File: src/rtl/uart_pkg.sv
// Shared UART definitions: frame states, frame-size constants and the bit-period helper.
package uart_pkg;

    localparam int unsigned DATA_BITS     = 8;
    localparam int unsigned FRAME_PAYLOAD = 9;
    localparam int unsigned BITS_SENT_W   = 4;

    typedef enum logic [2:0] {
        IDLE,
        START,
        DATA,
        PARITY,
        STOP
    } uart_state_e;

    function automatic int unsigned clks_per_bit(input int unsigned clock_freq,
                                                 input int unsigned baud_rate);
        return clock_freq / baud_rate;
    endfunction

endpackage

File: src/rtl/uart_baud_counter.sv
// Bit-period timer: counts 0..CLKS_PER_BIT-1 and flags the terminal count.
module uart_baud_counter #(
    parameter int unsigned CLKS_PER_BIT = 5208
) (
    input  logic clk,
    input  logic nRst,
    input  logic i_restart,
    output logic o_bit_done_c
);

    localparam int unsigned CNT_W = (CLKS_PER_BIT > 1) ? $clog2(CLKS_PER_BIT) : 1;
    localparam logic [CNT_W-1:0] LAST_CNT = CNT_W'(CLKS_PER_BIT - 1);

    logic [CNT_W-1:0] r_count;
    logic             w_terminal;

    assign w_terminal   = (r_count == LAST_CNT);
    assign o_bit_done_c = !i_restart && w_terminal;

    always_ff @(posedge clk or negedge nRst) begin
        if (!nRst) begin
            r_count <= '0;
        end else if (i_restart || w_terminal) begin
            r_count <= '0;
        end else begin
            r_count <= r_count + CNT_W'(1);
        end
    end

endmodule

File: src/rtl/uart_transmitter.sv
// 8E1 UART transmitter with a one-deep holding register for back-to-back frames.
module uart_transmitter
    import uart_pkg::*;
#(
    parameter int unsigned BAUD_RATE  = 9600,
    parameter int unsigned CLOCK_FREQ = 50000000
) (
    input  logic                   clk,
    input  logic                   nRst,
    input  logic                   enable,
    input  logic [DATA_BITS-1:0]   data_in,
    input  logic                   data_valid,
    output logic                   tx_ready,
    output logic                   Tx,
    output logic                   sending,
    output logic [BITS_SENT_W-1:0] bits_sent
);

    localparam int unsigned CLKS_PER_BIT = clks_per_bit(CLOCK_FREQ, BAUD_RATE);

    uart_state_e            r_state;
    uart_state_e            w_state_next;
    logic [DATA_BITS-1:0]   r_hold;
    logic                   r_hold_full;
    logic                   w_hold_full_next;
    logic [DATA_BITS-1:0]   r_shift;
    logic [DATA_BITS-1:0]   w_shift_next;
    logic                   r_parity;
    logic                   w_parity_next;
    logic [BITS_SENT_W-1:0] r_bits_sent;
    logic [BITS_SENT_W-1:0] w_bits_next;
    logic                   r_tx;
    logic                   w_tx_next;
    logic                   r_sending;
    logic                   w_accept;
    logic                   w_load;
    logic                   w_restart;
    logic                   w_bit_done;

    uart_baud_counter #(
        .CLKS_PER_BIT(CLKS_PER_BIT)
    ) u_baud (
        .clk         (clk),
        .nRst        (nRst),
        .i_restart   (w_restart),
        .o_bit_done_c(w_bit_done)
    );

    // Timer is held at zero while idle so START always gets a full bit period.
    assign w_restart = (r_state == IDLE);

    assign tx_ready  = !r_hold_full;
    assign Tx        = r_tx;
    assign sending   = r_sending;
    assign bits_sent = r_bits_sent;

    always_ff @(posedge clk or negedge nRst) begin
        if (!nRst) begin
            r_state <= IDLE;
        end else begin
            r_state <= w_state_next;
        end
    end

    always_comb begin
        w_state_next  = r_state;
        w_shift_next  = r_shift;
        w_parity_next = r_parity;
        w_bits_next   = r_bits_sent;
        w_load        = 1'b0;
        w_accept      = data_valid && !r_hold_full && enable;
        w_tx_next     = 1'b1;

        case (r_state)
            IDLE: begin
                w_load = r_hold_full && enable;
            end
            START: begin
                if (w_bit_done) begin
                    w_state_next = DATA;
                end
            end
            DATA: begin
                if (w_bit_done) begin
                    w_shift_next = r_shift >> 1;
                    w_bits_next  = r_bits_sent + BITS_SENT_W'(1);
                    if (r_bits_sent == BITS_SENT_W'(DATA_BITS - 1)) begin
                        w_state_next = PARITY;
                    end
                end
            end
            PARITY: begin
                if (w_bit_done) begin
                    w_bits_next  = BITS_SENT_W'(FRAME_PAYLOAD);
                    w_state_next = STOP;
                end
            end
            STOP: begin
                if (w_bit_done) begin
                    w_load       = r_hold_full && enable;
                    w_state_next = IDLE;
                end
            end
            default: begin
                w_state_next = IDLE;
            end
        endcase

        if (w_load) begin
            w_state_next  = START;
            w_shift_next  = r_hold;
            w_parity_next = ^r_hold;
            w_bits_next   = '0;
        end

        w_hold_full_next = r_hold_full;
        if (w_accept) begin
            w_hold_full_next = 1'b1;
        end else if (w_load) begin
            w_hold_full_next = 1'b0;
        end

        // Line level is registered from the state being entered.
        case (w_state_next)
            START:   w_tx_next = 1'b0;
            DATA:    w_tx_next = w_shift_next[0];
            PARITY:  w_tx_next = w_parity_next;
            default: w_tx_next = 1'b1;
        endcase
    end

    always_ff @(posedge clk or negedge nRst) begin
        if (!nRst) begin
            r_hold      <= '0;
            r_hold_full <= 1'b0;
            r_shift     <= '0;
            r_parity    <= 1'b0;
            r_bits_sent <= '0;
            r_tx        <= 1'b1;
            r_sending   <= 1'b0;
        end else begin
            if (w_accept) begin
                r_hold <= data_in;
            end
            r_hold_full <= w_hold_full_next;
            r_shift     <= w_shift_next;
            r_parity    <= w_parity_next;
            r_bits_sent <= w_bits_next;
            r_tx        <= w_tx_next;
            r_sending   <= (w_state_next != IDLE);
        end
    end

endmodule

File: config.mk
export PLATFORM = ihp-sg13g2
export DESIGN_NAME = uart_transmitter
export DESIGN_NICKNAME = d
export VERILOG_FILES = /design/src/rtl/uart_pkg.sv /design/src/rtl/uart_baud_counter.sv /design/src/rtl/uart_transmitter.sv
export SDC_FILE = /design/constraint.sdc
export NUM_CORES = 1
export LEC_CHECK = 0
export BUFFER_PORTS_ARGS = -buffer_cell sg13g2_buf_4
export CAP_MARGIN = 20
export CORE_MARGIN = 17
export CORE_UTILIZATION = 45
export CTS_BUF_LIST = sg13g2_buf_4 sg13g2_buf_8
export DETAILED_ROUTE_END_ITERATION = 6
export GPL_ROUTABILITY_DRIVEN = 1
export HOLD_SLACK_MARGIN = 0.08
export SLEW_MARGIN = 25
export SYNTH_ARGS = -nofsm -noshare
export SYNTH_HDL_FRONTEND = slang
export SYNTH_HIERARCHICAL = 1
export SYNTH_SLANG_ARGS = --single-unit
File: constraint.sdc
create_clock -name clk -period 4.45 [get_ports clk]
set_input_delay 0.2225 -clock clk [delete_from_list [all_inputs] [get_ports clk]]
set_output_delay 0.2225 -clock clk [all_outputs]
set_load 0.01 [all_outputs]
==> results of run 1 <==
-- per-stage QoR --
step	hold slack (ns)	worst slack (ns)	utilization [%]	cell area, um2	total power [mW]
final	0.1828	2.467	50.65	3932	0.9789
after global routing	0.1626	2.296	50.65	3932	1.028
after CTS	0.1729	2.474	50.65	3932	0.9878
after detailed placement	0.2915	2.486	48.97	3801	0.8380
after global placement	0.2890	2.539	48.97	3801	0.8354
after floorplan	0.2773	2.851	-	3611	0.7832
-- layout make-up --
cell class / instances / area (um2) / area share (%)
Clock buffer: 9 / 130.6 / 3.323
Timing Repair Buffer: 29 / 341.1 / 8.676
Sequential cell: 40 / 1960 / 49.84
Multi-Input combinational cell: 125 / 1392 / 35.39
Inverter: 20 / 108.9 / 2.769
-- cell usage after synthesis (all sizes together) (2+ instances only) --
library cell  number  share of area [%]
nor2              24                4.9
nand4              7                2.1
xor2               8                3.2
and2               3               0.75
nor2b              3               0.75
nand2b             2               0.50
xnor2             12                4.8
nor3               6                1.5
a21o               2               0.70
nand3b             3                1.1
o21ai             12                3.0
and3               2               0.70
dfrbpq            40                 54
nand3              5                1.3
and4               2               0.80
buf                8                4.2
inv               20                3.0
a21oi              3               0.75
mux2              12                6.1
a22oi              9                2.7
nand2              6                1.2
-- cells by family after synthesis --
logic type | after synthesis
AO/OA/AOI/OAI | 27
buffers and inverters | 28
flip-flops | 40
XOR/XNOR | 20
AND/OR/NAND/NOR | 66
multiplexers | 12
-- power by group --
group	switching [mW]	internal (mW)	total, mW
Clock	0.0738	0.0740	0.148
Sequential	0.0523	0.606	0.658
Combinational	0.0712	0.102	0.173
Total	0.197	0.781	0.979
-- worst paths after layout --
| path | to | slack (ns) | depth (start not counted) |
|---|---|---|---|
| worst min register to register | r_shift[5] | 0.31 | 2 |
| min in group asynchronous | r_hold_full | 0.19 | 1 |
| worst max-delay path | r_shift[0] | 2.47 | 8 |
| worst min-delay path | r_hold_full | 0.18 | 3 |
| worst max register to register | r_shift[0] | 2.47 | 8 |
| max in group asynchronous | u_baud/r_count[0] | 3.74 | 3 |
-- state kept, by name, indices dropped and copies added, names as in the netlist --
signal,flops
u_baud/r_count,13
r_hold,8
r_shift,8
bits_sent,4
r_state,3
Tx,1
r_hold_full,1
r_parity,1
sending,1
-- routing by layer --
layer	wire (um)	part of all wire, %
Metal5	0	0
Metal4	24	0.49
Metal3	2204	45
Metal2	2666	54
-- tightest hold or removal path, stage by stage --
cell and delay, ns:
buf_4 0.06, nand3_1 0.05, o21ai_1 0.04
==> metrics.cfg, run 1 <==
[floorplan]
pin_count = 19
die_x_um = 123.6
start_util_pct = 46.52
tap_cells = 0
die_h_um = 123.6
dieArea_um2 = 15270
core_area_um2 = 7762
row_count = 23

[clocking]
cts_buffers = 9
cts_setup_buffers = 0
clock-root-buffer = buf_4
cts_sinks = 40
cts_resized = 0
cts_buffer_depth = 2
htreeDepth = 3
holdBufCountCts = 0
cts_tree = built
clkLatencyLatePin_ns = 0.22
clkTransAtPathRegs_ns = 0.04

[sta]
min_period_ns = 1.983
final.period_utilization_pct = 44.56
maxSlewViolCount = 0
worst_pin_slew_ns = 0.2996
rsz0062_at_grt = no
finalHoldViolations = 0
setup_viol = 0
drv_fanout = 0
fmax_mhz = 504.3
fin_worst_skew_ns = 0.003086
tns_ns = 0
maxSlewHeadroom_pct = 88.05

[synth]
synthFlopType = dfrbpq_1
synth_cell_types = 30
synth_comb_area_leader = simple AND/OR/NAND/NOR gates
synthMuxAreaShare_pct = 6.131
syn_area_um2 = 3611
synth_compound_gate_area_share_pct = 7.579
yosys.area_share.simple_pct = 16.79
ys_seq_area_share_pct = 54.28
syn_avg_cell_area_um2 = 18.71
postSynthCellCount = 193
synth_xor_area_share_pct = 8.041
yosys_warnings = 4
synth_nets = 205
synth-seq-cells = 40

[setup_path]
crit_chain = and4_1 > nand3_1 > nor3_1 > nand3b_1 > nor2_2 > buf_1 > mux2_2 > mux2_1
reg2reg_from = u_baud/r_count[0]
slowest_stage = nand3b_1
start_kind = register
crit_buf_inv = 1
path_class = reg2reg
crit_path_max_fanout = 8
end_kind = register
worstPathArrival_ns = 2.09
crit_start = u_baud/r_count[0]
cpPeakStageDelay_ns = 0.33
worst-endpoint-required_ns = 4.56
crit_family = simple AND/OR/NAND/NOR gates

[grt]
grt_pass1_vias = 1383
grt-ovfl-total = 0
use_metal3_pct = 7.574
use_metal2_pct = 12.13
grt_first_pass_wirelength_mm = 8.107
gr-max-usage-layer = Metal2
use_metal4_pct = 0
grt_usage_pct = 4.779
grt_max_degree = 9
antenna_found_initial = 0

[detailed_routing]
ant_nets = 0
wire_per_inst_um = 21.95
drtIter0Drc = 56
drtPass1Iterations = 4
wl_mm = 4.895
vias = 1344
vias_per_cell = 6.027
route.detailed.drc = 0

[cells_and_area]
fin_cells = 223
mostFrequentLayoutCells = dfrbpq_1 (40), buf_4 (27), nor2_1 (23), inv_1 (20)
synthToLayoutAreaGrowth_pct = 8.894
drive_gt1_share_pct = 13.90
layout_commonest_cell = dfrbpq_1
fillerInstances = 444
nNetsFinal = 237
insertedDiodeCount = 0

[flow_run]
drv_cap = 0

[run_status]
outcome = completed

[min_path]
hp-class = in2reg
hold_start = data_valid

[place]
dp_cells = 214
port_buffers = 18
dp_hpwl_mm = 3.730
gp_congestion = 0.4645

[power]
ir_worst_vdd_mv = 2.431
leakage_nw = 259.0
cellPowerDensity_nw_per_um2 = 249.0

(Power assumes the default switching activity.)
==> run 2: changes to the inputs <==
PLACE_DENSITY = 0.67   (was unset)
clock period = 1.7 ns   (was 4.45 ns; I/O delays follow)
==> metrics.cfg, run 2 (synthesized netlist as in run 1, its figures left out) <==
[sta]
finalHoldViolations = 0  ; unchanged
maxSlewHeadroom_pct = 88.88  ; +0.83 points
worst_pin_slew_ns = 0.2788  ; -0.02087 ns
setup_viol = 0  ; unchanged
maxSlewViolCount = 0  ; unchanged
min_period_ns = 1.527  ; -0.4553 ns
rsz0062_at_grt = no
final.period_utilization_pct = 89.85  ; +45 points
tns_ns = 0  ; unchanged
fin_worst_skew_ns = 0.004061  ; +0.0009757 ns
fmax_mhz = 654.7  ; +30%
drv_fanout = 0  ; unchanged

[floorplan]
start_util_pct = 46.52  ; unchanged
dieArea_um2 = 15270  ; unchanged
die_x_um = 123.6  ; unchanged
core_area_um2 = 7762  ; unchanged
die_h_um = 123.6  ; unchanged
pin_count = 19  ; unchanged
row_count = 23  ; unchanged
tap_cells = 0  ; unchanged

[setup_path]
end_kind = register
crit_chain = and4_1 > nand3_1 > nor3_1 > nor2b_1 > nor4_2 > buf_1 > o21ai_1 > a21o_1
crit_path_max_fanout = 6  ; -2
crit_buf_inv = 1  ; unchanged
path_class = reg2reg
cpPeakStageDelay_ns = 0.25  ; -0.08 ns
crit_family = simple AND/OR/NAND/NOR gates
worstPathArrival_ns = 1.64  ; -0.45 ns
start_kind = register
worst-endpoint-required_ns = 1.81  ; -2.75 ns
slowest_stage = dfrbpq_1

[power]
ir_worst_vdd_mv = 5.268  ; +120%
leakage_nw = 251.5  ; -2.9%
cellPowerDensity_nw_per_um2 = 621.7  ; +150%

[grt]
antenna_found_initial = 0  ; unchanged
grt-ovfl-total = 0  ; unchanged
grt_max_degree = 9  ; unchanged
grt_first_pass_wirelength_mm = 8.589  ; +5.9%
grt_pass1_vias = 1506  ; +8.9%
grt_usage_pct = 4.979  ; +0.20 points

[clocking]
cts_buffer_depth = 2  ; unchanged
cts_sinks = 40  ; unchanged
htreeDepth = 3  ; unchanged
cts_buffers = 9  ; unchanged
clkLatencyLatePin_ns = 0.22  ; about the same
clkTransAtPathRegs_ns = 0.04  ; about the same
clock-root-buffer = buf_4
cts_tree = built

[cells_and_area]
nNetsFinal = 254  ; +7.2%
fin_area_um2 = 4157  ; +5.7%
largest_reg_flops = 13  ; unchanged
insertedDiodeCount = 0  ; unchanged
mostFrequentLayoutCells = dfrbpq_1 (40), buf_4 (27), nor2_1 (23), inv_1 (20), buf_1 (16)
synthToLayoutAreaGrowth_pct = 15.13
drive_gt1_share_pct = 13.33  ; -0.57 points
regMostFlops = u_baud/r_count
layout_commonest_cell = dfrbpq_1
reg_top3 = u_baud/r_count (13), r_hold (8), r_shift (8)

[detailed_routing]
drtIter0Drc = 49  ; -13%
ant_nets = 0  ; unchanged
drtPass1Iterations = 3  ; -1
wl_mm = 4.930  ; +0.72%
vias = 1385  ; +3.1%
route.detailed.drc = 0  ; unchanged
vias_per_cell = 5.771  ; -4.2%
wire_per_inst_um = 20.54  ; -6.4%

[run_status]
outcome = completed

[place]
gp_congestion = 0.4809  ; +3.5%
dp_hpwl_mm = 3.633  ; -2.6%
dpl_cell_area_um2 = 3832  ; +0.81%
port_buffers = 18  ; unchanged

[flow_run]
drv_cap = 0  ; unchanged

[min_path]
hp-class = in2reg

==> run 2: changes by cell type in the layout (fill, tap and decap cells not counted) <==
cell and delta:
buf_2 +1, dlygate4sd3_1 +11, buf_1 +5
==> run 2: timing repair <==
| item | 4_1_cts | 5_1_grt |
|---|---|---|
| hold endpoints to repair | 13 | 0 |
| setup buffers | 0 | 2 |
| resized for setup | 0 | 0 |
| hold buffers | 11 | 0 |
| setup endpoints to repair | 0 | 9 |
==> run 2: tightest hold or removal path, cell delays in order <==
cell and delay, ns:
buf_4 0.06, nand2_1 0.07, nor4_2 0.07, buf_1 0.08, a21oi_1 0.06
==> run 2: final cells by class <==
class	instances	area, um2
Sequential cell	40	1960
Multi-Input combinational cell	125	1392
Timing Repair Buffer	46	566.1
Clock buffer	9	130.6
Inverter	20	108.9
Fill cell	417	3605
==> run 2: final timing paths <==
path | end | cells past startpoint | from | slack [ns]
worst max-delay path | bits_sent[1] | 8 | u_baud/r_count[0] | 0.17
worst min-delay path | r_parity | 5 | enable | 0.26
worst max register to register | bits_sent[1] | 8 | u_baud/r_count[0] | 0.17
worst min register to register | r_shift[3] | 2 | r_shift[3] | 0.30
max in group asynchronous | u_baud/r_count[11] | 4 | nRst | 0.79
min in group asynchronous | bits_sent[0] | 2 | nRst | 0.43
==> run 2: metrics by stage <==
stage / hold WS, ns / std cells / setup slack (ns) / power [mW] / utilization [%]
final: 0.2597 / 240 / 0.1726 / 2.584 / 53.55
after global placement: 0.2792 / 218 / 0.1649 / 2.186 / 49.37
after floorplan: 0.1820 / 193 / 0.1014 / 2.050 / -
after detailed placement: 0.2800 / 218 / 0.08741 / 2.198 / 49.37
after global routing: 0.2610 / 240 / 0.0007406 / 2.721 / 53.55
after CTS: 0.1802 / 238 / 0.08216 / 2.609 / 53.37
==> run 2: where the power goes <==
part | internal, mW | switching [mW]
clock | 0.194 | 0.201
combinational | 0.282 | 0.183
sequential | 1.59 | 0.140
total | 2.06 | 0.524
==> run 2: routing by layer <==
metal	wire, um	GRT usage, %
Metal3	2202	8.333
Metal5	0	0
Metal2	2703	12.03
Metal4	23	0
==> run 3: changes to the inputs <==
SETUP_SLACK_MARGIN = 0.3   (was unset)
==> metrics.cfg, run 3 (synthesized netlist as in run 1, its figures left out) <==
[setup_path]
ff2ff_path_depth = 8  ; unchanged
end_kind = register
path_class = reg2reg
start_kind = register
crit_path_max_fanout = 8  ; +2
worst-endpoint-required_ns = 1.81  ; about the same
worstPathArrival_ns = 1.54  ; -0.10 ns

[sta]
tns_ns = 0  ; unchanged
rsz0062_at_grt = yes
finalHoldViolations = 0  ; unchanged
min_period_ns = 1.429  ; -0.09889 ns
maxSlewHeadroom_pct = 90.35  ; +1.5 points
setup_viol = 0  ; unchanged
final.period_utilization_pct = 84.03  ; -5.8 points
worst_pin_slew_ns = 0.2419  ; -0.03689 ns
fin_worst_skew_ns = 0.005067  ; +0.001006 ns
drv_fanout = 0  ; unchanged
maxSlewViolCount = 0  ; unchanged
fmax_mhz = 700.0  ; +6.9%

[floorplan]
row_count = 23  ; unchanged
core_area_um2 = 7762  ; unchanged
dieArea_um2 = 15270  ; unchanged
start_util_pct = 46.52  ; unchanged
pin_count = 19  ; unchanged
tap_cells = 0  ; unchanged
die_h_um = 123.6  ; unchanged
die_x_um = 123.6  ; unchanged

[clocking]
cts_sinks = 40  ; unchanged
clkLatencyLatePin_ns = 0.23  ; about the same
cts_tree = built
clkTransAtPathRegs_ns = 0.04  ; about the same
clock-root-buffer = buf_4
cts_buffer_depth = 2  ; unchanged
htreeDepth = 3  ; unchanged
cts_buffers = 9  ; unchanged

[cells_and_area]
layout_commonest_cell = buf_1
insertedDiodeCount = 0  ; unchanged
synthToLayoutAreaGrowth_pct = 25.13
mostFrequentLayoutCells = buf_1 (39), dfrbpq_1 (32), buf_4 (28), inv_1 (26), nor2_1 (22)
drive_gt1_share_pct = 21.01  ; +7.7 points
fin_area_um2 = 4518  ; +8.7%
reg_top3 = u_baud/r_count (13), r_hold (8), r_shift (8)
fillerInstances = 414  ; -0.72%
regMostFlops = u_baud/r_count
multi_input_area_um2 = 1442  ; +3.7%
nNetsFinal = 283  ; +11%
largest_reg_flops = 13  ; unchanged
seq_area_um2 = 1974  ; +0.74%

[detailed_routing]
vias_per_cell = 5.500  ; -4.7%
route.detailed.drc = 0  ; unchanged
drtIter0Drc = 110  ; +120%
vias = 1518  ; +9.6%
drtPass1Iterations = 4  ; +1
ant_nets = 0  ; unchanged
wire_per_inst_um = 20.60  ; +0.27%
wl_mm = 5.685  ; +15%

[grt]
grt_first_pass_wirelength_mm = 8.870  ; +3.3%
use_metal2_pct = 13.71  ; +1.7 points
grt_pass1_vias = 1536  ; +2.0%
grt_usage_pct = 5.152  ; +0.17 points
use_metal3_pct = 7.689  ; -0.64 points
use_metal4_pct = 0  ; unchanged
grt-ovfl-total = 0  ; unchanged
antenna_found_initial = 0  ; unchanged
grt_max_degree = 9  ; unchanged
gr-max-usage-layer = Metal2

[min_path]
hold_depth = 6  ; +1
hp-class = in2reg

[power]
pwr-share-clk_pct = 16.0  ; +0.7 points
pwr-share-seq_pct = 64.5  ; -2.2 points
cellPowerDensity_nw_per_um2 = 588.9  ; -5.3%
power_mw = 2.661  ; +2.9%
swShare_pct = 21.13  ; +0.87 points
ir_worst_vdd_mv = 5.865  ; +11%
p_switching_mw = 0.5622  ; +7.4%
p_comb_share_pct = 19.4  ; +1.4 points
leakage_nw = 232.1  ; -7.7%
internal_power_mw = 2.098  ; +1.8%

[run_status]
outcome = completed

[place]
dp_hpwl_mm = 3.668  ; +0.97%
port_buffers = 18  ; unchanged
dpl_cell_area_um2 = 3843  ; +0.28%
gp_congestion = 0.4754  ; -1.1%

[flow_run]
drv_cap = 0  ; unchanged

-- run 3: what timing repair did --
item                                   CTS  global route
endpoints found under the hold margin   11             0
setup buffers                           22            10
hold buffers                            11             0
setup endpoints to repair               12            23
gates resized for setup                  3            19
pin swaps                                3             9
-- run 3: power groups by stage --
stage	clock network (mW)	logic (mW)	registers [mW]
CTS	0.447	0.502	1.71
finish	0.427	0.517	1.72
global route	0.479	0.573	1.74
floorplan	0	0.351	1.71
detailed placement	0	0.449	1.74
global placement	0	0.443	1.74
-- run 3: final timing paths --
| path | startpoint | to | slack, ns |
|---|---|---|---|
| min in group asynchronous | nRst | bits_sent[0] | 0.41 |
| worst max-delay path | u_baud/r_count[10] | r_shift[0] | 0.27 |
| worst max register to register | u_baud/r_count[10] | r_shift[0] | 0.27 |
| max in group asynchronous | nRst | r_hold[5] | 0.76 |
| worst min-delay path | enable | r_shift[7] | 0.26 |
| worst min register to register | r_shift[2] | r_shift[2] | 0.30 |
-- run 3: area by class of cell --
class                      count  share of cell area [%]
clock inverter                 7                  0.8434
sequential                    40                   43.69
multi-input combinational    125                   31.93
timing repair buffer          75                   18.19
inverter                      20                   2.450
clock buffer                   9                   2.892
-- run 3: per-stage QoR --
stage	hold WS (ns)	cells	setup WS (ns)	util, %
finish	0.2572	276	0.2715	58.20
global route	0.2748	276	0.1598	58.20
CTS	0.2490	266	0.3039	56.15
detailed placement	0.2760	217	0.1778	49.51
global placement	0.2746	217	0.2260	49.51
floorplan	0.1820	193	0.1943	-
-- run 3: critical path, stage by stage (launching register included) --
cell	delay [ns]
dfrbpq_2	0.19
nor2b_2	0.10
nand4_1	0.17
nor3_2	0.18
buf_2	0.12
nor2b_2	0.04
nor4_2	0.17
buf_4	0.18
mux2_1	0.16
-- run 3: layer usage --
| metal | share of wire, % | vias to the layer above | wire length [um] |
|---|---|---|---|
| Metal5 | 0 | - | 0 |
| Metal4 | 1.1 | 0 | 65 |
| Metal3 | 41 | 14 | 2311 |
| Metal2 | 58 | 656 | 3308 |
| Metal1 | - | 848 | - |
